Note: the PDK is modified. The flow below ran on IHP SG13G2 with a modified .lib file, in which the cells' delays, pin capacitances and power were randomly rescaled. The results are therefore not those of the original IHP SG13G2. The other PDK files (.lef, .gds, wire RC) are unchanged.

File: src/rtl/timer_pkg.sv
// Shared timer types: FSM states, BCD digit limits and the 4-digit time word.
package timer_pkg;

  localparam int unsigned DIGIT_W       = 4;
  localparam int unsigned BCD_UNITS_MAX = 9;
  localparam int unsigned BCD_TENS_MAX  = 5;

  typedef enum logic [1:0] {
    ST_IDLE  = 2'd0,
    ST_RUN   = 2'd1,
    ST_PAUSE = 2'd2,
    ST_DONE  = 2'd3
  } state_e;

  typedef struct packed {
    logic [DIGIT_W-1:0] min10;
    logic [DIGIT_W-1:0] min01;
    logic [DIGIT_W-1:0] sec10;
    logic [DIGIT_W-1:0] sec01;
  } bcd_time_t;

endpackage

File: src/rtl/bcd_digit_down.sv
// One BCD digit of the countdown borrow chain: loadable, wraps 0 -> MAX on borrow.
module bcd_digit_down
  import timer_pkg::*;
#(
  parameter int unsigned MAX = BCD_UNITS_MAX
) (
  input  logic               clk,
  input  logic               rst,
  input  logic               borrow_in,
  input  logic               load,
  input  logic [DIGIT_W-1:0] load_val,
  output logic [DIGIT_W-1:0] digit,
  output logic               borrow_out
);

  logic [DIGIT_W-1:0] digit_q;
  logic [DIGIT_W-1:0] digit_d;

  // Next digit: load wins, otherwise step down on an incoming borrow.
  always_comb begin
    digit_d = digit_q;
    if (load) begin
      digit_d = load_val;
    end else if (borrow_in) begin
      digit_d = (digit_q == DIGIT_W'(0)) ? DIGIT_W'(MAX) : digit_q - DIGIT_W'(1);
    end
  end

  // Digit register with synchronous reset.
  always_ff @(posedge clk) begin
    if (rst) begin
      digit_q <= '0;
    end else begin
      digit_q <= digit_d;
    end
  end

  assign digit      = digit_q;
  assign borrow_out = (digit_q == DIGIT_W'(0)) && borrow_in;

endmodule

File: src/rtl/countdown_timer.sv
// Mm:ss BCD countdown timer with load/start/pause control and expiry flagging.
module countdown_timer
  import timer_pkg::*;
#(
  parameter int unsigned MIN10_MAX = BCD_TENS_MAX,
  parameter int unsigned SEC10_MAX = BCD_TENS_MAX
) (
  input  logic       CLK1,
  input  logic       RESET,
  input  logic       tick,
  input  logic       load,
  input  logic       start,
  input  logic       pause,
  input  logic [3:0] min10,
  input  logic [3:0] min01,
  input  logic [3:0] sec10,
  input  logic [3:0] sec01,
  output logic [3:0] cur_min10,
  output logic [3:0] cur_min01,
  output logic [3:0] cur_sec10,
  output logic [3:0] cur_sec01,
  output logic       running,
  output logic       expired,
  output logic       done,
  output logic       load_err
);

  state_e    state_q, state_d;
  logic      running_q, running_d;
  logic      expired_q, expired_d;
  logic      done_q, done_d;
  logic      load_err_q, load_err_d;

  bcd_time_t preset_c;
  bcd_time_t cur_c;
  logic      valid_c;
  logic      load_ok_c;
  logic      cur_zero_c;
  logic      cur_one_c;
  logic      dec_c;
  logic      borrow_s10_c, borrow_m01_c, borrow_m10_c;
  // Borrow out of the top digit would mean wrapping 00:00, which dec_c never requests.
  logic      borrow_top_unused;

  // Preset validity and the load/decrement qualifiers derived from state.
  always_comb begin
    preset_c   = {min10, min01, sec10, sec01};
    valid_c    = (preset_c.min01 <= DIGIT_W'(BCD_UNITS_MAX)) &&
                 (preset_c.sec01 <= DIGIT_W'(BCD_UNITS_MAX)) &&
                 (preset_c.min10 <= DIGIT_W'(MIN10_MAX)) &&
                 (preset_c.sec10 <= DIGIT_W'(SEC10_MAX));
    load_ok_c  = load && valid_c && (state_q != ST_RUN);
    cur_zero_c = (cur_c == bcd_time_t'(0));
    cur_one_c  = (cur_c == bcd_time_t'(1));
    dec_c      = (state_q == ST_RUN) && tick && !pause && !cur_zero_c;
  end

  bcd_digit_down #(.MAX(BCD_UNITS_MAX)) u_sec01 (
    .clk(CLK1), .rst(RESET), .borrow_in(dec_c), .load(load_ok_c),
    .load_val(preset_c.sec01), .digit(cur_c.sec01), .borrow_out(borrow_s10_c)
  );

  bcd_digit_down #(.MAX(SEC10_MAX)) u_sec10 (
    .clk(CLK1), .rst(RESET), .borrow_in(borrow_s10_c), .load(load_ok_c),
    .load_val(preset_c.sec10), .digit(cur_c.sec10), .borrow_out(borrow_m01_c)
  );

  bcd_digit_down #(.MAX(BCD_UNITS_MAX)) u_min01 (
    .clk(CLK1), .rst(RESET), .borrow_in(borrow_m01_c), .load(load_ok_c),
    .load_val(preset_c.min01), .digit(cur_c.min01), .borrow_out(borrow_m10_c)
  );

  bcd_digit_down #(.MAX(MIN10_MAX)) u_min10 (
    .clk(CLK1), .rst(RESET), .borrow_in(borrow_m10_c), .load(load_ok_c),
    .load_val(preset_c.min10), .digit(cur_c.min10), .borrow_out(borrow_top_unused)
  );

  // Next state and next registered flags; load beats start, pause beats tick.
  always_comb begin
    state_d    = state_q;
    done_d     = 1'b0;
    load_err_d = load && !valid_c && (state_q != ST_RUN);
    case (state_q)
      ST_IDLE: begin
        if (!load_ok_c && start && !cur_zero_c) state_d = ST_RUN;
      end
      ST_RUN: begin
        if (pause) begin
          state_d = ST_PAUSE;
        end else if (tick && cur_one_c) begin
          state_d = ST_DONE;
          done_d  = 1'b1;
        end
      end
      ST_PAUSE: begin
        if (load_ok_c)  state_d = ST_IDLE;
        else if (start) state_d = ST_RUN;
      end
      ST_DONE: begin
        if (load_ok_c) state_d = ST_IDLE;
      end
      default: state_d = ST_IDLE;
    endcase
    running_d = (state_d == ST_RUN);
    expired_d = (state_d == ST_DONE);
  end

  // State and flag registers.
  always_ff @(posedge CLK1) begin
    if (RESET) begin
      state_q    <= ST_IDLE;
      running_q  <= 1'b0;
      expired_q  <= 1'b0;
      done_q     <= 1'b0;
      load_err_q <= 1'b0;
    end else begin
      state_q    <= state_d;
      running_q  <= running_d;
      expired_q  <= expired_d;
      done_q     <= done_d;
      load_err_q <= load_err_d;
    end
  end

  assign cur_min10 = cur_c.min10;
  assign cur_min01 = cur_c.min01;
  assign cur_sec10 = cur_c.sec10;
  assign cur_sec01 = cur_c.sec01;
  assign running   = running_q;
  assign expired   = expired_q;
  assign done      = done_q;
  assign load_err  = load_err_q;

endmodule

File: config.mk
export PLATFORM = ihp-sg13g2
export DESIGN_NAME = countdown_timer
export DESIGN_NICKNAME = d
export VERILOG_FILES = /design/src/rtl/timer_pkg.sv /design/src/rtl/bcd_digit_down.sv /design/src/rtl/countdown_timer.sv
export SDC_FILE = /design/constraint.sdc
export NUM_CORES = 1
export LEC_CHECK = 0
export ABC_CLOCK_PERIOD_IN_PS = 2900
export BUFFER_PORTS_ARGS = -buffer_cell sg13g2_buf_2
export CAP_MARGIN = 20
export CORE_MARGIN = 20
export CORE_UTILIZATION = 50
export CTS_CLUSTER_DIAMETER = 60
export CTS_CLUSTER_SIZE = 8
export DETAILED_ROUTE_END_ITERATION = 10
export LIB_FILES = /design/modified/sg13g2_stdcell_typ_1p20V_25C.lib
export PLACE_DENSITY = 0.77
export SLEW_MARGIN = 20
export SYNTH_ARGS = -nofsm -noshare
export SYNTH_HDL_FRONTEND = slang
export SYNTH_SLANG_ARGS = --single-unit
File: constraint.sdc
create_clock -name CLK1 -period 2.9 [get_ports CLK1]
set_input_delay 0.29 -clock CLK1 [delete_from_list [all_inputs] [get_ports CLK1]]
set_output_delay 0.29 -clock CLK1 [all_outputs]
set_load 0.005 [all_outputs]
File: ihp-sg13g2_excerpts/config.mk
# Some lines of ihp-sg13g2/config.mk
# The design's config.mk overrides what is set with ?=.
export DONT_USE_CELLS += \
sg13g2_lgcp_1 \
sg13g2_sighold \
sg13g2_slgcp_1 \
sg13g2_dfrbp_2
export IO_PLACER_V ?= Metal2
export IO_PLACER_H ?= Metal3
export MIN_ROUTING_LAYER    ?= Metal2
export MAX_ROUTING_LAYER    ?= Metal5
File: ihp-sg13g2_excerpts/tech.lef
# Some lines of ihp-sg13g2/lef/sg13g2_tech.lef
LAYER Metal2
  TYPE ROUTING ;
  DIRECTION VERTICAL ;
  PITCH 0.48 ;
  WIDTH 0.20 ;
END Metal2
LAYER Metal3
  TYPE ROUTING ;
  DIRECTION HORIZONTAL ;
  PITCH 0.42 ;
  WIDTH 0.20 ;
END Metal3
LAYER Metal4
  TYPE ROUTING ;
  DIRECTION VERTICAL ;
  PITCH 0.48 ;
  WIDTH 0.20 ;
END Metal4
LAYER Metal5
  TYPE ROUTING ;
  DIRECTION HORIZONTAL ;
  PITCH 0.42 ;
  WIDTH 0.20 ;
END Metal5
# Some lines of ihp-sg13g2/lef/sg13g2_stdcell.lef
SITE CoreSite
  CLASS CORE ;
  SIZE 0.48 BY 3.78 ;
END CoreSite
File: ihp-sg13g2_excerpts/setRC.tcl
# Some lines of ihp-sg13g2/setRC.tcl
# kohm/um and pF/um, for estimates until the routed wires are extracted.
set_layer_rc -layer Metal2 -resistance 2.53519E-03 -capacitance 1.69121E-04
set_layer_rc -layer Metal3 -resistance 1.54329E-03 -capacitance 1.82832E-04
set_layer_rc -layer Metal4 -resistance 6.31424E-04 -capacitance 1.66454E-04
set_layer_rc -layer Metal5 -resistance 6.84051E-04 -capacitance 8.57431E-05
set_wire_rc -signal -resistance 2.07259E-03 -capacitance 1.73072E-04
set_wire_rc -clock -resistance 2.48603E-03 -capacitance 1.44812E-04
File: ihp-sg13g2_excerpts/modified/cells.lib
/* Modified .lib (not the original IHP SG13G2 values) */
/* Excerpt of the modified library that the flow read. Cells: for some kinds of gate, the type with
   the most instances after synthesis of the first run. It also covers part of the worst setup path
   after synthesis of the first run. Some of that path's arcs have their delay table, with only the
   index points near the path's slews and loads. Further tables are examples, with their first few
   index points only. Other cells, attributes and tables are omitted. */
/* /design/modified/sg13g2_stdcell_typ_1p20V_25C.lib (modified) */
library (sg13g2_stdcell_typ_1p20V_25C) {
  delay_model : table_lookup;
  capacitive_load_unit (1,pf);
  leakage_power_unit : "1pW";
  time_unit : "1ns";
  voltage_unit : "1V";
  nom_voltage : 1.2;
  power_lut_template (POWER_7x7ds1) {
    variable_1 : input_transition_time;
    variable_2 : total_output_net_capacitance;
  }
  lu_table_template (TIMING_DELAY_7x7ds1) {
    variable_1 : input_net_transition;
    variable_2 : total_output_net_capacitance;
  }
  power_lut_template (passive_POWER_7x1ds1) {
    variable_1 : input_transition_time;
  }
  cell (sg13g2_a21oi_1) {
    area : 9.072;
    cell_leakage_power : 60.6728;
    pin (Y) {
      direction : "output";
      function : "!((A1*A2)+B1)";
      max_capacitance : 0.3;
      timing () {
        related_pin : "A2";
        timing_sense : negative_unate;
        timing_type : combinational;
        cell_fall (TIMING_DELAY_7x7ds1) {
          index_1 ("0.0186, 0.0966, 0.174");
          index_2 ("0.001, 0.0234, 0.039");
          values ( \
            "0.0472245, 0.149302, 0.218433", \
            "0.0783272, 0.18963, 0.259334", \
            "0.0987724, 0.224557, 0.297067" \
          );
        }
      }
      internal_power () {
        related_pin : "B1";
        rise_power (POWER_7x7ds1) {
          index_1 ("0.0186, 0.0966");
          index_2 ("0.001, 0.0234, 0.039");
          values ( \
            "0.00224888, 0.00269757, 0.00265618", \
            "0.00218927, 0.00244801, 0.00249617" \
          );
        }
      }
    }
    pin (A1) {
      direction : "input";
      capacitance : 0.00325503;
      rise_capacitance : 0.00322479;
      fall_capacitance : 0.00328527;
    }
    pin (A2) {
      direction : "input";
      capacitance : 0.00329345;
      rise_capacitance : 0.00334349;
      fall_capacitance : 0.00324341;
    }
    pin (B1) {
      direction : "input";
      capacitance : 0.00310855;
      rise_capacitance : 0.0031847;
      fall_capacitance : 0.00303241;
    }
  }
  cell (sg13g2_and2_1) {
    area : 9.072;
    cell_leakage_power : 66.0528;
    pin (X) {
      direction : "output";
      function : "(A*B)";
      max_capacitance : 0.3;
      timing () {
        related_pin : "A";
        timing_sense : positive_unate;
        timing_type : combinational;
        cell_rise (TIMING_DELAY_7x7ds1) {
          index_1 ("0.0186, 0.0966, 0.174");
          index_2 ("0.001, 0.0234");
          values ( \
            "0.0424304, 0.0864525", \
            "0.0630318, 0.107677", \
            "0.076551, 0.121725" \
          );
        }
      }
    }
    pin (A) {
      direction : "input";
      capacitance : 0.00269511;
      rise_capacitance : 0.00269703;
      fall_capacitance : 0.00269318;
    }
    pin (B) {
      direction : "input";
      capacitance : 0.00268829;
      rise_capacitance : 0.00274487;
      fall_capacitance : 0.0026317;
    }
  }
  cell (sg13g2_buf_1) {
    area : 7.2576;
    cell_leakage_power : 47.4363;
    pin (X) {
      direction : "output";
      function : "A";
      max_capacitance : 0.3;
    }
    pin (A) {
      direction : "input";
      capacitance : 0.00287451;
      rise_capacitance : 0.00291177;
      fall_capacitance : 0.00283724;
    }
  }
  cell (sg13g2_buf_4) {
    area : 14.5152;
    pin (X) {
      direction : "output";
      function : "A";
      max_capacitance : 1.2;
      timing () {
        related_pin : "A";
        timing_sense : positive_unate;
        timing_type : combinational;
        cell_fall (TIMING_DELAY_7x7ds1) {
          index_1 ("0.0186, 0.0966, 0.174");
          index_2 ("0.001, 0.0936");
          values ( \
            "0.0549512, 0.111448", \
            "0.0878637, 0.145248", \
            "0.109582, 0.168802" \
          );
        }
      }
    }
    pin (A) {
      direction : "input";
      capacitance : 0.00470173;
      rise_capacitance : 0.00490118;
      fall_capacitance : 0.00450229;
    }
  }
  cell (sg13g2_dfrbpq_1) {
    area : 48.9888;
    cell_leakage_power : 296.099;
    pin (Q) {
      direction : "output";
      function : "IQ";
      max_capacitance : 0.3;
      timing () {
        related_pin : "CLK";
        timing_sense : non_unate;
        timing_type : rising_edge;
        cell_fall (TIMING_DELAY_7x7ds1) {
          index_1 ("0.0186, 0.0966");
          index_2 ("0.0234, 0.039");
          values ( \
            "0.242577, 0.282728", \
            "0.286349, 0.326659" \
          );
        }
      }
    }
    pin (CLK) {
      direction : "input";
      capacitance : 0.00296356;
      rise_capacitance : 0.0031772;
      fall_capacitance : 0.0027143;
      internal_power () {
        rise_power (passive_POWER_7x1ds1) {
          index_1 ("0.0186, 0.0966");
          values ( \
            "0.0104945, 0.0101275" \
          );
        }
      }
    }
    pin (D) {
      direction : "input";
      capacitance : 0.00151899;
      rise_capacitance : 0.0015082;
      fall_capacitance : 0.0015298;
    }
    pin (RESET_B) {
      direction : "input";
      capacitance : 0.00544273;
      rise_capacitance : 0.00545335;
      fall_capacitance : 0.00543387;
    }
    ff (IQ,IQN) {
      clear : "RESET_B'";
      clocked_on : "CLK";
      next_state : "D";
    }
  }
  cell (sg13g2_inv_1) {
    area : 5.4432;
    cell_leakage_power : 27.0914;
    pin (Y) {
      direction : "output";
      function : "!(A)";
      max_capacitance : 0.3;
      timing () {
        related_pin : "A";
        timing_sense : negative_unate;
        timing_type : combinational;
        cell_rise (TIMING_DELAY_7x7ds1) {
          index_1 ("0.0186, 0.0966, 0.174");
          index_2 ("0.001, 0.0234");
          values ( \
            "0.0127501, 0.0526361", \
            "0.0246967, 0.078975", \
            "0.0306648, 0.0998386" \
          );
        }
      }
    }
    pin (A) {
      direction : "input";
      capacitance : 0.00335492;
      rise_capacitance : 0.00341546;
      fall_capacitance : 0.00329438;
    }
  }
  cell (sg13g2_mux2_1) {
    area : 18.144;
    cell_leakage_power : 96.0722;
    pin (X) {
      direction : "output";
      function : "(!S*A0)+(S*A1)";
      max_capacitance : 0.3;
      timing () {
        related_pin : "A0";
        timing_sense : positive_unate;
        timing_type : combinational;
        cell_rise (TIMING_DELAY_7x7ds1) {
          index_1 ("0.0186, 0.0966");
          index_2 ("0.001, 0.0234");
          values ( \
            "0.0521009, 0.0986729", \
            "0.0755211, 0.122313" \
          );
        }
      }
    }
    pin (A0) {
      direction : "input";
      capacitance : 0.00330885;
      rise_capacitance : 0.00335938;
      fall_capacitance : 0.00325832;
    }
    pin (A1) {
      direction : "input";
      capacitance : 0.00343269;
      rise_capacitance : 0.00348301;
      fall_capacitance : 0.00338236;
    }
    pin (S) {
      direction : "input";
      capacitance : 0.00600987;
      rise_capacitance : 0.00606494;
      fall_capacitance : 0.0059548;
    }
  }
  cell (sg13g2_nand2_1) {
    area : 7.2576;
    cell_leakage_power : 51.9972;
    pin (Y) {
      direction : "output";
      function : "!(A*B)";
      max_capacitance : 0.3;
      timing () {
        related_pin : "A";
        timing_sense : negative_unate;
        timing_type : combinational;
        cell_rise (TIMING_DELAY_7x7ds1) {
          index_1 ("0.0186, 0.0966");
          index_2 ("0.001, 0.0234, 0.039");
          values ( \
            "0.022718, 0.0868603, 0.130096", \
            "0.0437056, 0.129513, 0.174291" \
          );
        }
      }
    }
    pin (A) {
      direction : "input";
      capacitance : 0.00424232;
      rise_capacitance : 0.00430363;
      fall_capacitance : 0.004181;
    }
    pin (B) {
      direction : "input";
      capacitance : 0.00437784;
      rise_capacitance : 0.00455116;
      fall_capacitance : 0.00420449;
    }
  }
  cell (sg13g2_nor2_1) {
    area : 7.2576;
    cell_leakage_power : 34.8279;
    pin (Y) {
      direction : "output";
      function : "!(A+B)";
      max_capacitance : 0.3;
      timing () {
        related_pin : "A";
        timing_sense : negative_unate;
        timing_type : combinational;
        cell_rise (TIMING_DELAY_7x7ds1) {
          index_1 ("0.0186, 0.0966, 0.174");
          index_2 ("0.001, 0.0234");
          values ( \
            "0.0314609, 0.129688", \
            "0.049208, 0.15303", \
            "0.058851, 0.173397" \
          );
        }
      }
    }
    pin (A) {
      direction : "input";
      capacitance : 0.00462183;
      rise_capacitance : 0.00457851;
      fall_capacitance : 0.00466515;
    }
    pin (B) {
      direction : "input";
      capacitance : 0.00443697;
      rise_capacitance : 0.00454901;
      fall_capacitance : 0.00432492;
    }
  }
  cell (sg13g2_o21ai_1) {
    area : 9.072;
    cell_leakage_power : 58.2544;
    pin (Y) {
      direction : "output";
      function : "!((A1+A2)*B1)";
      max_capacitance : 0.3;
      timing () {
        related_pin : "A1";
        timing_sense : negative_unate;
        timing_type : combinational;
        cell_rise (TIMING_DELAY_7x7ds1) {
          index_1 ("0.0186, 0.0966");
          index_2 ("0.001, 0.0234, 0.039");
          values ( \
            "0.0608258, 0.203501, 0.301195", \
            "0.086767, 0.232989, 0.330942" \
          );
        }
      }
      internal_power () {
        related_pin : "B1";
        rise_power (POWER_7x7ds1) {
          index_1 ("0.0186, 0.0966");
          index_2 ("0.001, 0.0234");
          values ( \
            "0.00155353, 0.00202463", \
            "0.00141284, 0.00180812" \
          );
        }
      }
    }
    pin (A1) {
      direction : "input";
      capacitance : 0.00421444;
      rise_capacitance : 0.00433023;
      fall_capacitance : 0.00409865;
    }
    pin (A2) {
      direction : "input";
      capacitance : 0.00417575;
      rise_capacitance : 0.00440942;
      fall_capacitance : 0.00394207;
    }
    pin (B1) {
      direction : "input";
      capacitance : 0.00401204;
      rise_capacitance : 0.00412453;
      fall_capacitance : 0.00389955;
    }
  }
  cell (sg13g2_or3_1) {
    area : 12.7008;
    pin (X) {
      direction : "output";
      function : "(A+B+C)";
      max_capacitance : 0.3;
      timing () {
        related_pin : "C";
        timing_sense : positive_unate;
        timing_type : combinational;
        cell_fall (TIMING_DELAY_7x7ds1) {
          index_1 ("0.0186, 0.0966, 0.174");
          index_2 ("0.001, 0.0234, 0.039");
          values ( \
            "0.103629, 0.172371, 0.207707", \
            "0.130001, 0.199342, 0.234399", \
            "0.151216, 0.22176, 0.25725" \
          );
        }
      }
    }
    pin (A) {
      direction : "input";
      capacitance : 0.00373569;
      rise_capacitance : 0.00375093;
      fall_capacitance : 0.00372047;
    }
    pin (B) {
      direction : "input";
      capacitance : 0.00363979;
      rise_capacitance : 0.00369271;
      fall_capacitance : 0.00358687;
    }
    pin (C) {
      direction : "input";
      capacitance : 0.00346044;
      rise_capacitance : 0.00359912;
      fall_capacitance : 0.00332176;
    }
  }
  cell (sg13g2_or4_1) {
    area : 14.5152;
    cell_leakage_power : 99.2872;
    pin (X) {
      direction : "output";
      function : "(A+B+C+D)";
      max_capacitance : 0.3;
      timing () {
        related_pin : "A";
        timing_sense : positive_unate;
        timing_type : combinational;
        cell_fall (TIMING_DELAY_7x7ds1) {
          index_1 ("0.0966, 0.174, 0.3294");
          index_2 ("0.001, 0.0234");
          values ( \
            "0.195509, 0.2755", \
            "0.212887, 0.293453", \
            "0.23881, 0.321357" \
          );
        }
      }
    }
    pin (A) {
      direction : "input";
      capacitance : 0.0037265;
      rise_capacitance : 0.00374547;
      fall_capacitance : 0.00370754;
    }
    pin (B) {
      direction : "input";
      capacitance : 0.0035959;
      rise_capacitance : 0.00364644;
      fall_capacitance : 0.00354537;
    }
    pin (C) {
      direction : "input";
      capacitance : 0.00354872;
      rise_capacitance : 0.00362213;
      fall_capacitance : 0.00347532;
    }
    pin (D) {
      direction : "input";
      capacitance : 0.0034305;
      rise_capacitance : 0.00358066;
      fall_capacitance : 0.00328033;
    }
  }
  cell (sg13g2_tiehi) {
    area : 7.2576;
    cell_leakage_power : 29.033;
    pin (L_HI) {
      direction : "output";
      function : "1";
    }
  }
  cell (sg13g2_xnor2_1) {
    area : 14.5152;
    cell_leakage_power : 151.918;
    pin (Y) {
      direction : "output";
      function : "!(A^B)";
      max_capacitance : 0.3;
      timing () {
        related_pin : "A";
        timing_sense : non_unate;
        timing_type : combinational;
        cell_rise (TIMING_DELAY_7x7ds1) {
          index_1 ("0.0186, 0.0966, 0.174");
          index_2 ("0.001, 0.0234");
          values ( \
            "0.0397092, 0.136083", \
            "0.0598146, 0.159566", \
            "0.0723045, 0.179848" \
          );
        }
      }
    }
    pin (A) {
      direction : "input";
      capacitance : 0.00809538;
      rise_capacitance : 0.00814317;
      fall_capacitance : 0.00804758;
    }
    pin (B) {
      direction : "input";
      capacitance : 0.00732717;
      rise_capacitance : 0.00735784;
      fall_capacitance : 0.00729649;
    }
  }
}
The following results are with the modified .lib, not the original.
# [After elaboration in Yosys (flattened, before gate mapping)]
# Index checks and enable logic that the tools add are counted.
[op_classes] n_addsub=4 multipliers=0 n_div=0 n_lt_le_gt_ge=4 n_eq_ne=7 n_shift=0 muxes=20 n_bitwise=1 n_reduce_logical=31
[ops] op="4-bit two-way mux" count=12
[ops] op="16-bit by 1-bit equality test with 1-bit output, second input constant" count=1
[ops] op="1-bit logical AND" count=16
[ops] op="16-bit logical NOT" count=1
[ops] op="4-bit logical NOT" count=4
[ops] op="4-bit by 1-bit subtractor with 4-bit output, second input constant" count=4
[ops] op="2-bit two-way mux" count=6
[ops] op="4-bit by 3-bit less-or-equal comparator with 1-bit output, second input constant" count=2
[ops] op="4-bit less-or-equal comparator, second input constant" count=2
[ops] op="2-bit one-hot mux with 4 select lines" count=1
[ops] op="2-bit nonzero test" count=4
[ops] op="2-bit equality test, second input constant" count=3
[ops] op="2-bit by 1-bit equality test with 1-bit output, second input constant" count=2
[ops] op="1-bit logical NOT" count=4
[ops] op="3-bit OR reduction" count=1
[ops] op="2-bit logical NOT" count=1
[ops] op="2-bit by 1-bit inequality test with 1-bit output, second input constant" count=1
[ops] op="1-bit two-way mux" count=1
[ops] op="1-bit NOT" count=1
[word_totals] regBits=22 latch_bits=0 mem_bits_rw=0 mem_bits_ro=0 input_bits=22 output_inout_bits=20 mem_count=0

# [Logic depth before layout (Yosys ltp)]
# Gate-level depths: netlist of the first run.
[logic_depth] depth_word=12 depth_mapped=7 depth_no_buf=5

# [By module]
# Synthesis of the first run repeated with hierarchy kept, for this count alone.
[unflattened] hier_cells=170 area_unflattened_um2=2500.2
[modules_own_cells] mod="bcd_digit_down (u_min01 ...)" n_inst=2 cells_per_inst=32 area_each_um2=460.9 seq_area_each_um2=196.0
[modules_own_cells] mod="bcd_digit_down (u_min10 ...)" n_inst=2 cells_per_inst=30 area_each_um2=442.7 seq_area_each_um2=196.0
[modules_own_cells] mod="countdown_timer" n_inst=1 cells_per_inst=46 area_each_um2=693.1 seq_area_each_um2=293.9

# [Worst setup path before layout of the first run]
# No wires, ideal clock.
[synth_path] kind="reg2reg" start="register u_sec01.digit_q[0], in the netlist u_sec01.digit[0]" end="register u_sec10.digit_q[2], in the netlist u_sec10.digit[2]" t_arrival_ps=962 setup_slack_ps=1787 stages_incl_launch_ff=7 n_path_buf=1 synth_period_minus_slack_ps=1113 path_cell_list="dfrbpq_1 -> or4_1 -> or3_1 -> buf_4 -> or3_1 -> a22oi_1 -> a21oi_1"
[synth_between] elab_chain_cells=5 word_cells_on_any_way=6 cone_classes="6 x reduce/logical"
[synth_lines] item="start, declared" line_no="bcd_digit_down.sv:16" text="logic [DIGIT_W-1:0] digit_q;"
[synth_lines] item="start signal, assigned" line_no="bcd_digit_down.sv:34" text="digit_q <= digit_d;"
[synth_lines] item="16-bit logical NOT" line_no="countdown_timer.sv:53" text="cur_zero_c = (cur_c == bcd_time_t'(0));"
[synth_lines] item="1-bit logical NOT" line_no="countdown_timer.sv:55" text="dec_c = (state_q == ST_RUN) && tick && !pause && !cur_zero_c;"
[synth_lines] item="1-bit logical AND" line_no="countdown_timer.sv:55"
[synth_lines] item="1-bit logical AND *" line_no="bcd_digit_down.sv:39" text="assign borrow_out = (digit_q == DIGIT_W'(0)) && borrow_in;"
[synth_lines] item="2-bit nonzero test (no line) *"
[synth_lines] item="end signal, assigned" line_no="bcd_digit_down.sv:34"
[synth_lines] item="end, declared" line_no="bcd_digit_down.sv:16"
# Mark *: on every way between the ends. The rest lies on a longest branch, timed or not.
# A chain may end at the register's enable or synchronous reset.

# [Worst setup path after layout of the first run]
# Ends and elaborated chain as after synthesis.

# [The excerpt's cells in the synthesized netlist of the first run]
[synth_cells_by_type] cell="o21ai_1" count=23 area_um2=208.7
[synth_cells_by_type] cell="dfrbpq_1" count=22 area_um2=1077.8
[synth_cells_by_type] cell="a21oi_1" count=21 area_um2=190.5
[synth_cells_by_type] cell="nor2_1" count=14 area_um2=101.6
[synth_cells_by_type] cell="nand2_1" count=8 area_um2=58.1
[synth_cells_by_type] cell="inv_1" count=7 area_um2=38.1
[synth_cells_by_type] cell="or4_1" count=6 area_um2=87.1
[synth_cells_by_type] cell="buf_1" count=4 area_um2=29.0
[synth_cells_by_type] cell="mux2_1" count=3 area_um2=54.4
[synth_cells_by_type] cell="and2_1" count=3 area_um2=27.2
[synth_cells_by_type] cell="or3_1" count=2 area_um2=25.4
[synth_cells_by_type] cell="buf_4" count=1 area_um2=14.5
[synth_cells_by_type] cell="xnor2_1" count=1 area_um2=14.5
[synth_cells_by_type] cell="tiehi" count=1 area_um2=7.3
[synth_cells_by_type] cell="other types (16)" count=46 area_um2=497.1
[synth_cells_by_type] cell="all cells" count=162 area_um2=2431.2

# [Slew, load and delay along the worst setup path after synthesis of the first run]
# No wires, ideal clock.
[synth_path_start] kind="reg2reg" launch_clk_at_ns=0.0000
[synth_arcs] cell="dfrbpq_1" pins="CLK -> Q" edge_in_out="rise -> fall" input_transition_ns=0.0000 output_load_pF=0.0256 arc_delay_ns=0.2379 out_arrival_ns=0.2379
[synth_arcs] cell="or4_1" pins="A -> X" edge_in_out="fall -> fall" input_transition_ns=0.0990 output_load_pF=0.0072 arc_delay_ns=0.2182 out_arrival_ns=0.4561
[synth_arcs] cell="or3_1" pins="A -> X" edge_in_out="fall -> fall" input_transition_ns=0.0511 output_load_pF=0.0045 arc_delay_ns=0.1435 out_arrival_ns=0.5996
[synth_arcs] cell="buf_4" pins="A -> X" edge_in_out="fall -> fall" input_transition_ns=0.0362 output_load_pF=0.0431 arc_delay_ns=0.0882 out_arrival_ns=0.6878
[synth_arcs] cell="or3_1" pins="C -> X" edge_in_out="fall -> fall" input_transition_ns=0.0417 output_load_pF=0.0031 arc_delay_ns=0.1180 out_arrival_ns=0.8058
[synth_arcs] cell="a22oi_1" pins="B1 -> Y" edge_in_out="fall -> rise" input_transition_ns=0.0328 output_load_pF=0.0033 arc_delay_ns=0.0826 out_arrival_ns=0.8884
[synth_arcs] cell="a21oi_1" pins="A2 -> Y" edge_in_out="rise -> fall" input_transition_ns=0.0778 output_load_pF=0.0015 arc_delay_ns=0.0734 out_arrival_ns=0.9618
[synth_path_end] t_arrival_ns=0.9618 required_time_ns=2.7488 setup_slack_ns=1.7870

The following results are with the modified .lib, not the original.
==> results of run 1 <==
[cell families after synthesis]
logic type,count (synthesis),synth area share (%)
muxes,3,2.239
other,1,0.2985
and+or+nand+nor,76,31.49
xor gates and xnor gates,1,0.5970
DFF,22,44.33
AOI/OAI and AO/OA,46,17.31
buffers and inverters,13,3.731
[per-stage QoR]
stage / std cells / instance area, um2
final: 231 / 3010
after CTS: 231 / 3010
after floorplan: 183 / 2584
after detailed placement: 224 / 2947
after global placement: 224 / 2947
after global routing: 231 / 3010
[power groups by stage]
| stage | combinational [mW] | sequential [mW] | clock, mW |
|---|---|---|---|
| after floorplan | 0.0525 | 0.416 | 0 |
| after global placement | 0.0776 | 0.417 | 0 |
| after detailed placement | 0.0801 | 0.418 | 0 |
| after CTS | 0.0808 | 0.411 | 0.103 |
| after global routing | 0.0913 | 0.411 | 0.114 |
| final | 0.0824 | 0.411 | 0.101 |
[cell type report]
class	instances	area [um2]	area share, %
multi-input combinational	126	1256	41.71
tie	22	159.7	5.304
timing repair buffer	47	415.5	13.80
sequential	22	1078	35.80
clock buffer	7	63.50	2.110
inverter	7	38.10	1.266
[cells in the mapped netlist, types with 2 or more instances]
cell	number
sg13g2_dfrbpq_1	22
sg13g2_or3_1	2
sg13g2_nor2b_1	5
sg13g2_o21ai_1	23
sg13g2_and2_1	3
sg13g2_nand3_1	7
sg13g2_and4_1	2
sg13g2_a22oi_1	2
sg13g2_or2_1	2
sg13g2_nor3_1	10
sg13g2_nor4_1	3
sg13g2_buf_1	4
sg13g2_nand2_1	8
sg13g2_nand2b_1	5
sg13g2_inv_1	7
sg13g2_a21oi_1	21
sg13g2_nor2_1	14
sg13g2_or4_1	6
sg13g2_mux2_1	3
sg13g2_nor4_2	3
[sequential cells by signal (all words and copies together), names as in the netlist]
signal	count
u_min10.digit	4
done	1
running	1
expired	1
u_sec10.digit	4
load_err	1
u_sec01.digit	4
state_q	2
u_min01.digit	4
[metal layers]
layer | vias to the layer above | routed length [um] | global-route usage, %
Metal5 | - | 0 | 0
Metal4 | 0 | 274 | 0.3949
Metal3 | 53 | 2370 | 10.13
Metal2 | 608 | 2908 | 17.02
Metal1 | 712 | - | -
[worst paths after layout]
path,from,to,slack (ps),cells past startpoint
max,u_sec01.digit[0],u_sec10.digit[2],1530,6
min,load,load_err,250,3
max reg2reg,u_sec01.digit[0],u_sec10.digit[2],1530,6
min reg2reg,u_min10.digit[3],u_min10.digit[3],400,2
[worst max-delay path, delay by kind of cell (launching register included)]
family / cells / cell delay (ps)
AND/OR/NAND/NOR: 3 / 570
flip-flops: 1 / 280
AO/OA/AOI/OAI: 2 / 230
buffers and inverters: 1 / 150
[layout by cell type (no fill, tap or decap)]
cell type,instances
sg13g2_or2_1,2
sg13g2_dfrbpq_1,22
sg13g2_tiehi,22
sg13g2_a21oi_1,21
sg13g2_o21ai_1,23
sg13g2_nor2b_1,5
sg13g2_mux2_1,3
sg13g2_nand2b_1,5
sg13g2_nor4_2,3
sg13g2_inv_1,7
sg13g2_and4_1,2
sg13g2_nand2_1,8
sg13g2_nor3_1,10
sg13g2_nand4_1,1
sg13g2_nor3_2,1
sg13g2_or4_1,6
sg13g2_nand2_2,1
sg13g2_nor4_1,3
sg13g2_nor2_2,1
sg13g2_buf_1,6
sg13g2_buf_2,48
sg13g2_nand3_1,7
sg13g2_a22oi_1,2
sg13g2_nor2_1,14
sg13g2_and2_1,3
sg13g2_xnor2_1,1
sg13g2_and3_1,1
sg13g2_or3_1,2
sg13g2_nand2b_2,1
==> impl.org, run 1 <==
** Placement
- The congestion estimate from routability-driven global placement came to 0.5567.
- Setup slack after placement :: 1430 ps
- Input/output buffers :: 41
- Detailed placement ended at an HPWL of 4499 um.

** Clock tree
- CTS H-tree depth :: 2
- Maximum buffer depth of the clock tree :: 2
- Buffers inserted during clock tree synthesis total 5.
- Number of post-CTS setup repair buffers :: 0
- Total clock sinks :: 22
- Number of hold-repair buffers added at the cts stage :: 0
- Clock latency of the later-clocked register in the worst-skew pair :: 190 ps
- TritonCTS clock tree :: done
- Post-CTS repair changed the size of 0 cells.
- Post-CTS clock slew at the launch and capture registers of the worst setup and hold paths :: 70 ps
- The cell sitting at the root of the clock tree is a sg13g2_buf_2.

** Setup path
- Arrival time at the worst endpoint :: 1410 ps
- CP Cell Sequence :: or4_1, or3_1, buf_1, nor2_2, a22oi_1, a21oi_1
- Endpoint class of the critical path :: flip-flop
- CP max-delay cell :: sg13g2_dfrbpq_1
- Critical Setup Path Class :: flip-flop to flip-flop
- Along the worst path, the maximum fanout reaches 7.
- The worst setup path is launched from a flip-flop.
- CP peak stage delay :: 280 ps
- STA puts the critical path data required time at 2940 ps.

** Floorplanning
- Tapcell Cnt :: 0
- IO Count :: 42
- From left edge to right edge, the die measures 109.7 um.
- The floorplan has 17 rows.
- The initial utilization of the core area, before any placement, comes to 54.74%.
- Area of the placeable core :: 4442 um2
- The die covers 12,040 um2.
- Die H :: 109.7 um

** Power
- Internal power :: 0.4585 mW
- Power per cell area :: 197.4 nW/um2
- For this design the total switching power over the nets is 0.1357 mW.
- Net switching is 22.83% of the power.
- Share of power burned in combinational logic :: 13.9%
- Summing internal, switching and leakage power gives 0.5942 mW.
- Share of total power in the clock network :: 17.0%
- VDD IR-drop max :: 1539 uV
- The analysis attributes to cell leakage a power of 50.83 nW.
- Share of total power in sequential cells :: 69.1%

** Layout
- Of the cells placed in the final design, the portion with a size suffix greater than 1 is 23.81%.
- Core Util, Final :: 67.77%
- Diodes inserted :: 0
- Nets :: 253
- Fill cells in the final layout number 242.
- Relative to the synthesized area, the layout overhead comes to 23.81%.

** STA
- Slew at the pin closest to its max-slew limit :: 338.3 ps
- The final hold violation count was 0.
- Measured against its own limit, the worst slew margin works out to 86.51%.
- Highest clock rate :: 0.7306 GHz
- Total Neg Setup Slack :: 0 ps
- The max-fanout violation count was 0.
- RSZ-0062 raised after global routing :: no
- Setup slack on the critical path of the routed design comes to 1531 ps.
- After layout, the worst path uses 47.20% of the clock period.
- Maximum clock skew at final layout :: 9.983 ps
- The tightest hold path in the finished design has a slack of 246.7 ps.
- # setup viols final :: 0
- The total count of max-transition violations in the final report is 0.
- Subtracting the final worst setup slack from the clock period gives 1369 ps.

** Logic synthesis
- Ranked by total cell area, the synthesized netlist is headed by sg13g2_dfrbpq_1, sg13g2_o21ai_1, sg13g2_a21oi_1, sg13g2_nor2_1, sg13g2_nor3_1.
- The synthesized design contains 22 register bits.
- Ys Warns :: 1
- Share of synthesized area occupied by flip-flops and latches :: 44.33%
- Each instance of the synthesized netlist takes up on average 15.01 um2.
- The netlist uses 30 different library cells.
- In the synthesized netlist, the number of instances is 162.
- In this run the biggest area consumer among cell types represents 44.33% of the synthesized area.
- Summed over all instances, the cell type with the most area after synthesis is sg13g2_dfrbpq_1.
- Top flip-flop cell by instance count after synthesis :: sg13g2_dfrbpq_1
- Mapped cell area :: 2431 um2

** GRT
- GRT Total Usage :: 6.651%
- Global route total overflow :: 0
- Entering global routing, the biggest net connects 9 pins.
- The first global-routing pass estimated 8949 um of wire.
- Vias in the first global route :: 1,408
- Initial antenna violation count :: 0

** Detailed routing
- First-iteration detailed-routing DRC count :: 126
- Vias :: 1,373
- DRT Wirelength :: 5553 um
- In the routed design, unresolved DRC markers number 0.
- In the routed layout, each cell is associated on average with a via count of 5.944.
- The detail route stage leaves a number of antenna-violating nets equal to 0.
- After detailed routing, the average wire length per cell comes to 24.04 um.
- Router iterations before antenna repair :: 4

** Run
- Max-cap violations in this run came to 0.

** Min path
- The path class of the tightest hold or removal check is primary input to flip-flop.

** Status
- Outcome :: finished clean
Note: power is estimated with default switching activity, not from simulation.
==> inputs of run 2 (changes only) <==
--- a/config.mk
+++ b/config.mk
@@ -5,7 +5,7 @@
 export SDC_FILE = /design/constraint.sdc
 export NUM_CORES = 1
 export LEC_CHECK = 0
-export ABC_CLOCK_PERIOD_IN_PS = 2900
+export ABC_CLOCK_PERIOD_IN_PS = 1300
 export BUFFER_PORTS_ARGS = -buffer_cell sg13g2_buf_2
 export CAP_MARGIN = 20
 export CORE_MARGIN = 20
==> constraint.sdc (replaced) <==
create_clock -name CLK1 -period 1.3 [get_ports CLK1]
set_input_delay 0.13 -clock CLK1 [delete_from_list [all_inputs] [get_ports CLK1]]
set_output_delay 0.13 -clock CLK1 [all_outputs]
set_load 0.005 [all_outputs]
The following results are with the modified .lib, not the original.
==> impl.org, run 2 (synthesis results as in run 1) <==
** GRT
- The number of global-route vias before repair came to 1,385 (-1.6%).
- Initial antenna violation count :: 0 (unchanged)
- The largest net degree at the start of global routing is 9 (unchanged).
- The overflow left after global routing was 0 (unchanged).
- Wire length of the first global-routing pass :: 8517 um (-4.8%)
- GRT Total Usage :: 6.278% (-0.37 points)

** STA
- The max-fanout violation count is 0 (unchanged).
- The relative max-transition margin was 90.47% (+4.0 points).
- Number of slew-limit violations in the final report :: 0 (unchanged)
- Setup repair after global routing left no endpoint under its margin.
- Count of endpoints failing hold in the final timing report :: 0 (unchanged)
- Highest clock rate :: 0.8368 GHz (+15%)
- Slew at the pin closest to its max-slew limit :: 239.0 ps (-99.32 ps)
- Minimum period implied by the final worst setup slack :: 1195 ps (-173.7 ps)
- The final total negative setup slack was 0 ps (unchanged).
- The share of the clock period used by the worst path after layout was 91.93% (+45 points).
- Maximum clock skew at final layout :: 2.979 ps (-7.004 ps)
- # setup viols final :: 0 (unchanged)

** Layout
- In the layout the commonest cells are sg13g2_buf_2, sg13g2_o21ai_1, sg13g2_dfrbpq_1, sg13g2_tiehi, sg13g2_a21oi_1.
- Fraction of layout instances using a drive strength above 1 :: 24.48% (+0.67 points)
- The summed area of non-filler cells in the final layout came to 3115 um2 (+3.5%).
- The count of nets after finishing came to 263 (+4.0%).
- Leaving out fill and tap cells, the most frequent cell in the layout is sg13g2_buf_2.
- Layout area overhead :: 28.13%
- The number of fill cells was 241 (-0.41%).
- The total inserted antenna cells is 0 (unchanged).

** Clock tree
- The cell sitting at the root of the clock tree is a sg13g2_buf_2.
- Total clock sinks :: 22 (unchanged)
- The clock latency of the later-clocked register in the worst-skew pair was 180 ps (about the same).
- TritonCTS built the clock tree.
- The clock input transition at the sequential cells of the worst setup and hold paths was 60 ps (about the same).
- The number of buffers inserted during clock tree synthesis was 5 (unchanged).
- The count of H-tree levels built during CTS is 2 (unchanged).
- The number of hold buffers added after CTS is 0 (unchanged).
- The maximum count of clock buffers along a single path was 2 (unchanged).

** Setup path
- CP max-delay cell :: sg13g2_dfrbpq_1
- Traced cell by cell, the critical path runs through nand2b_2, or3_1, buf_1, o21ai_1, nor2b_1, a21oi_1.
- Worst path bufs/invs :: 1 (unchanged)
- The cell family contributing the most delay on the critical path is simple AND/OR/NAND/NOR gates.
- Endpoint required time on the critical path :: 1350 ps (-1590 ps)
- Critical Setup Path Class :: flip-flop to flip-flop
- The data arrival time of the worst path came to 1240 ps (-170 ps).
- End of the worst register-to-register path :: u_min01.digit[2]
- The worst register-to-register path begins at state_q[0].
- Number of cells on the worst reg-to-reg path :: 6 (unchanged)
- The worst setup path is captured at a flip-flop.
- The delay contributed by the slowest stage of the critical path is 290 ps (about the same).
- Type of element launching the critical path :: flip-flop
- Reg-to-reg setup timing slack :: 100 ps (-1430 ps)
- The highest net fanout along the worst path came to 8 (+1).

** Detailed routing
- First-iteration detailed-routing DRC count :: 76 (-40%)
- The routed wirelength normalized by instance count came to 22.10 um (-8.1%).
- DRT Wirelength :: 5327 um (-4.1%)
- Drt via density :: 5.863 (-1.4%)
- The via total after detailed routing is 1,413 (+2.9%).
- Number of DRC violations after detailed routing :: 0 (unchanged)
- The number of optimization iterations in the first detailed-route pass is 4 (unchanged).
- The count of antenna-violating nets left after detailed routing is 0 (unchanged).

** Floorplanning
- The die height is 109.7 um (unchanged).
- The count of standard-cell rows is 17 (unchanged).
- Starting density of the core :: 54.74% (unchanged)
- The count of pins on the block boundary came to 42 (unchanged).
- Tapcell Cnt :: 0 (unchanged)
- Horizontal die dimension :: 109.7 um (unchanged)
- The area of the core came to 4442 um2 (unchanged).
- The die area was 12,040 um2 (unchanged).

** Placement
- Post-detailed-placement cell area :: 3041 um2 (+3.2%)
- HPWL after detailed placement :: 4476 um (-0.52%)
- Input/output buffers :: 41 (unchanged)
- Routability congestion estimate :: 0.5514 (-0.95%)

** Power
- Power per cell area :: 425.4 nW/um2 (+120%)
- The largest voltage drop on the vdd net was 3721 uV (+140%).
- The leakage power is 48.06 nW (-5.4%).
- The total power after layout came to 1.325 mW (+120%).

** Run
- The total of max-cap violations came to 0 (unchanged).

** Min path
- The tightest min-delay check is of the primary input to flip-flop type.
- Startpoint of the most critical hold path :: load
- The path with the worst hold slack has its endpoint at load_err.
- Worst Hold Path Cells :: 3 (unchanged)

** Status
- Outcome :: finished clean
[run 2: cell count changes in the layout (fill, tap and decap cells not counted)]
cell           change
sg13g2_nor4_1      -1
sg13g2_buf_1       +7
sg13g2_buf_4       +3
sg13g2_nor4_2      +1
[run 2: worst max-delay path by stage]
| stage | start | slack [ps] | depth (start not counted) | end |
|---|---|---|---|---|
| 2_1_floorplan | u_sec01.digit[0] | 190 | 6 | u_sec10.digit[2] |
| 3_3_place_gp | u_sec01.digit[2] | 160 | 5 | u_sec10.digit[2] |
| 3_5_place_dp | state_q[0] | 130 | 6 | u_min01.digit[2] |
| 4_1_cts | u_min01.digit[2] | 100 | 5 | u_min10.digit[2] |
| 5_1_grt | state_q[0] | 20 | 6 | u_min01.digit[2] |
| 6_report | state_q[0] | 100 | 6 | u_min01.digit[2] |
[run 2: through the flow]
stage                     setup WS, ps  utilization [%]  hold slack, ps  cells
after global placement           164.9            68.46           284.9    234
after detailed placement         130.2            68.46           283.8    234
final                            104.9            70.14           90.27    241
after CTS                        102.5            69.89           78.09    241
after global routing             16.76            70.14           68.95    241
after floorplan                  187.0                -           185.8    183
[run 2: routing by layer]
layer / track usage [%] / wire length (um) / vias to the layer above / share of wire [%]
Metal1: - / - / 734 / -
Metal2: 15.60 / 2849 / 654 / 53
Metal3: 10.19 / 2386 / 25 / 45
Metal4: 0 / 90 / 0 / 1.7
Metal5: 0 / 0 / - / 0
[run 2: layout make-up]
| cell class | instances | area (um2) | area share, % |
|---|---|---|---|
| Multi-Input combinational cell | 126 | 1266 | 40.65 |
| Sequential cell | 22 | 1078 | 34.60 |
| Timing Repair Buffer | 57 | 509.8 | 16.37 |
| Tie cell | 22 | 159.7 | 5.125 |
| Clock buffer | 7 | 63.50 | 2.038 |
| Inverter | 7 | 38.10 | 1.223 |
[run 2: timing repair]
action / CTS / global route
setup buffers: 0 / 0
setup endpoints to repair: 0 / 2
resized for setup: 0 / 1
[run 2: power by group]
group	total, mW	internal (mW)	switching (mW)
sequential	0.911	0.895	0.0161
combinational	0.190	0.0634	0.126
clock	0.225	0.0681	0.157
[run 2: worst reg2reg max path, delay by kind of cell (launching register included)]
kind                   cells  stage delay, ps
flip-flops                 1             290
buffers and inverters      1             110
AND/OR/NAND/NOR            3             490
AO/OA/AOI/OAI              2             160
==> inputs of run 3 (changes only) <==
--- a/config.mk
+++ b/config.mk
@@ -14,7 +14,7 @@
 export CTS_CLUSTER_SIZE = 8
 export DETAILED_ROUTE_END_ITERATION = 10
 export LIB_FILES = /design/modified/sg13g2_stdcell_typ_1p20V_25C.lib
-export PLACE_DENSITY = 0.77
+export PLACE_DENSITY_LB_ADDON = 0.05
 export SLEW_MARGIN = 20
 export SYNTH_ARGS = -nofsm -noshare
 export SYNTH_HDL_FRONTEND = slang
The following results are with the modified .lib, not the original.
==> impl.org, run 3 (synthesis results as in run 1) <==
** Setup path
- Traced cell by cell, the critical path runs through or4_1, or3_2, buf_1, nor2_2, a22oi_1, a21oi_1.
- Highest fanout seen on the critical path :: 7 (-1)
- Number of cells on the worst reg-to-reg path :: 6 (unchanged)
- The data required time of the critical path came to 1340 ps (about the same).
- Endpoint class of the critical path :: flip-flop
- End of the worst register-to-register path :: u_sec10.digit[2]
- The slowest stage of the critical path belongs to the cell sg13g2_or3_2.
- In this run the critical register-to-register path is launched from u_sec01.digit[1].
- The setup path with the least slack is of type flip-flop to flip-flop.
- Type of element launching the critical path :: flip-flop
- Arrival time at the worst endpoint :: 1260 ps (+20 ps)
- CP peak stage delay :: 240 ps (-50 ps)
- Reg-to-reg setup timing slack :: 70 ps (-30 ps)

** Placement
- Routability congestion estimate :: 0.5022 (-8.9%)
- Post-detailed-placement cell area :: 3026 um2 (-0.48%)
- The number of I/O port buffers is 41 (unchanged).
- Setup slack after placement :: 87.94 ps (-42.29 ps)
- The total half-perimeter wirelength after legalization and detailed placement is 4576 um (+2.2%).
- Placed instance count :: 235 (+0.43%)

** Detailed routing
- The number of optimization iterations in the first detailed-route pass was 4 (unchanged).
- Vias :: 1,400 (-0.92%)
- The first-iteration detailed-routing DRC count was 97 (+28%).
- The total length of routed Metal3 wires is 2338 um (-2.0%).
- Top layer in use :: Metal4
- DRT Wirelength :: 5511 um (+3.5%)
- Number of DRC violations after detailed routing :: 0 (unchanged)
- The routed wirelength normalized by instance count is 22.77 um (+3.0%).
- The detail-routed via count per cell came to 5.785 (-1.3%).
- The wire length on Metal4 was 118 um (+31%).
- Number of antenna-violating nets in the routed design :: 0 (unchanged)
- Routed length on Metal2 :: 3055 um (+7.2%)

** Clock tree
- Maximum buffer depth of the clock tree :: 2 (unchanged)
- Post-CTS clock slew at the launch and capture registers of the worst setup and hold paths :: 60 ps (about the same)
- CTS Root Cell :: sg13g2_buf_2
- The number of hold buffers added after CTS was 0 (unchanged).
- The total number of clock tree sinks is 22 (unchanged).
- CTS H-tree depth :: 2 (unchanged)
- Clock buffer count from CTS :: 5 (unchanged)
- TritonCTS clock tree :: done
- The clock latency of the later-clocked register in the worst-skew pair is 180 ps (about the same).

** Min path
- The path class of the tightest hold or removal check is primary input to flip-flop.
- Destination of the worst hold path :: load_err
- Startpoint of the most critical hold path :: load
- The count of cells along the worst hold path was 3 (unchanged).

** Power
- Leakage dissipation :: 50.51 nW (+5.1%)
- The largest voltage drop on the vdd net is 4312 uV (+16%).
- Power per cell area :: 426.6 nW/um2 (+0.28%)

** Layout
- Final instance area :: 3104 um2 (-0.35%)
- The fraction of final layout cells with drive strength greater than 1 was 23.97% (-0.51 points).
- Leaving out fill and tap cells, the most frequent cells in the layout are sg13g2_buf_2, sg13g2_o21ai_1, sg13g2_tiehi.
- The number of cells in the finished layout apart from fillers came to 242 (+0.41%).
- Nets :: 264 (+0.38%)
- Layout area overhead :: 27.69%
- The number of fill cells came to 224 (-7.1%).
- The total inserted antenna cells was 0 (unchanged).
- Leading cell type in the layout, fill and taps excluded :: sg13g2_buf_2

** GRT
- The initial antenna violation count came to 0 (unchanged).
- Vias in the first global route :: 1,398 (+0.94%)
- The overflow left after global routing came to 0 (unchanged).
- Wire length of the first global-routing pass :: 8661 um (+1.7%)
- The total routing resource utilization after global routing came to 6.354% (+0.076 points).
- Pin count of the biggest net entering global routing :: 9 (unchanged)

** STA
- Pins over their fanout limit :: 0 (unchanged)
- The share of the clock period used by the worst path after layout is 94.44% (+2.5 points).
- The count of endpoints failing setup in the final report was 0 (unchanged).
- RSZ-0062 raised after global routing :: no
- The total count of max-transition violations in the final report came to 0 (unchanged).
- Total Neg Setup Slack :: 0 ps (unchanged)
- Setup WS post-layout :: 72.28 ps (-32.67 ps)
- The highest attainable clock frequency came to 0.8145 GHz (-2.7%).
- Slew at the pin closest to its max-slew limit :: 208.4 ps (-30.60 ps)
- Maximum clock skew at final layout :: 3.617 ps (+0.6380 ps)
- The relative max-transition margin came to 91.69% (+1.2 points).
- The final period demand of the worst path was 1228 ps (+32.67 ps).
- Count of endpoints failing hold in the final timing report :: 0 (unchanged)

** Floorplanning
- The area of the core came to 4442 um2 (unchanged).
- Horizontal die dimension :: 109.7 um (unchanged)
- The count of pins on the block boundary was 42 (unchanged).
- Starting density of the core :: 54.74% (unchanged)
- Die area :: 12,040 um2 (unchanged)
- Tapcell Cnt :: 0 (unchanged)
- Die H :: 109.7 um (unchanged)
- Number of rows in the core area :: 17 (unchanged)

** Run
- The total of max-cap violations is 0 (unchanged).

** Status
- The run finished with clean final reports.
-- run 3: cell types whose count changed in the layout (fill, tap and decap cells not counted), sizes merged --
cell  delta
buf      +1
-- run 3: repair_timing --
action | CTS | global route
setup buffers | 0 | 0
gates resized for setup | 0 | 3
endpoints found under the setup margin | 0 | 8
-- run 3: worst max-delay path by stage --
stage / start / endpoint / slack (ps) / cells past startpoint
global route: state_q[1] / u_sec10.digit[2] / 20 / 6
finish: u_sec01.digit[1] / u_sec10.digit[2] / 70 / 6
CTS: state_q[0] / u_sec10.digit[2] / 60 / 6
global placement: u_min01.digit[2] / u_min10.digit[0] / 130 / 5
floorplan: u_sec01.digit[0] / u_sec10.digit[2] / 190 / 6
detailed placement: state_q[0] / u_sec10.digit[2] / 90 / 6
-- run 3: critical path: cells and delay by family (launching register included) --
kind,cells,cell delay (ps)
simple gates,3,550
buf+inv,1,120
flops,1,230
compound gates,2,200
-- run 3: cell type report --
type,count,area (um2),area share [%]
Clock buffer,7,63.50,2.046
Inverter,7,38.10,1.227
Sequential cell,22,1080,34.78
Tie cell,22,159.7,5.143
Timing Repair Buffer,58,495.3,15.96
Multi-Input combinational cell,126,1268,40.85
-- run 3: power breakdown --
group | switching [mW] | internal [mW]
Combinational | 0.125 | 0.0630
Clock | 0.156 | 0.0682
Sequential | 0.0170 | 0.895
Total | 0.298 | 1.03
-- run 3: layer usage --
layer   global-route usage [%]  up-vias
Metal1                       -      735
Metal2                   16.82      637
Metal3                   9.542       28
Metal4                       0        0
Metal5                       0        -
-- run 3: stage by stage --
step | hold WS, ps | util [%] | power, mW
after global placement | 271.3 | 68.14 | 1.107
final | 90.27 | 69.89 | 1.324
after CTS | 84.19 | 69.57 | 1.325
after global routing | 79.06 | 69.89 | 1.370
after detailed placement | 279.0 | 68.14 | 1.111
after floorplan | 185.8 | - | 1.046
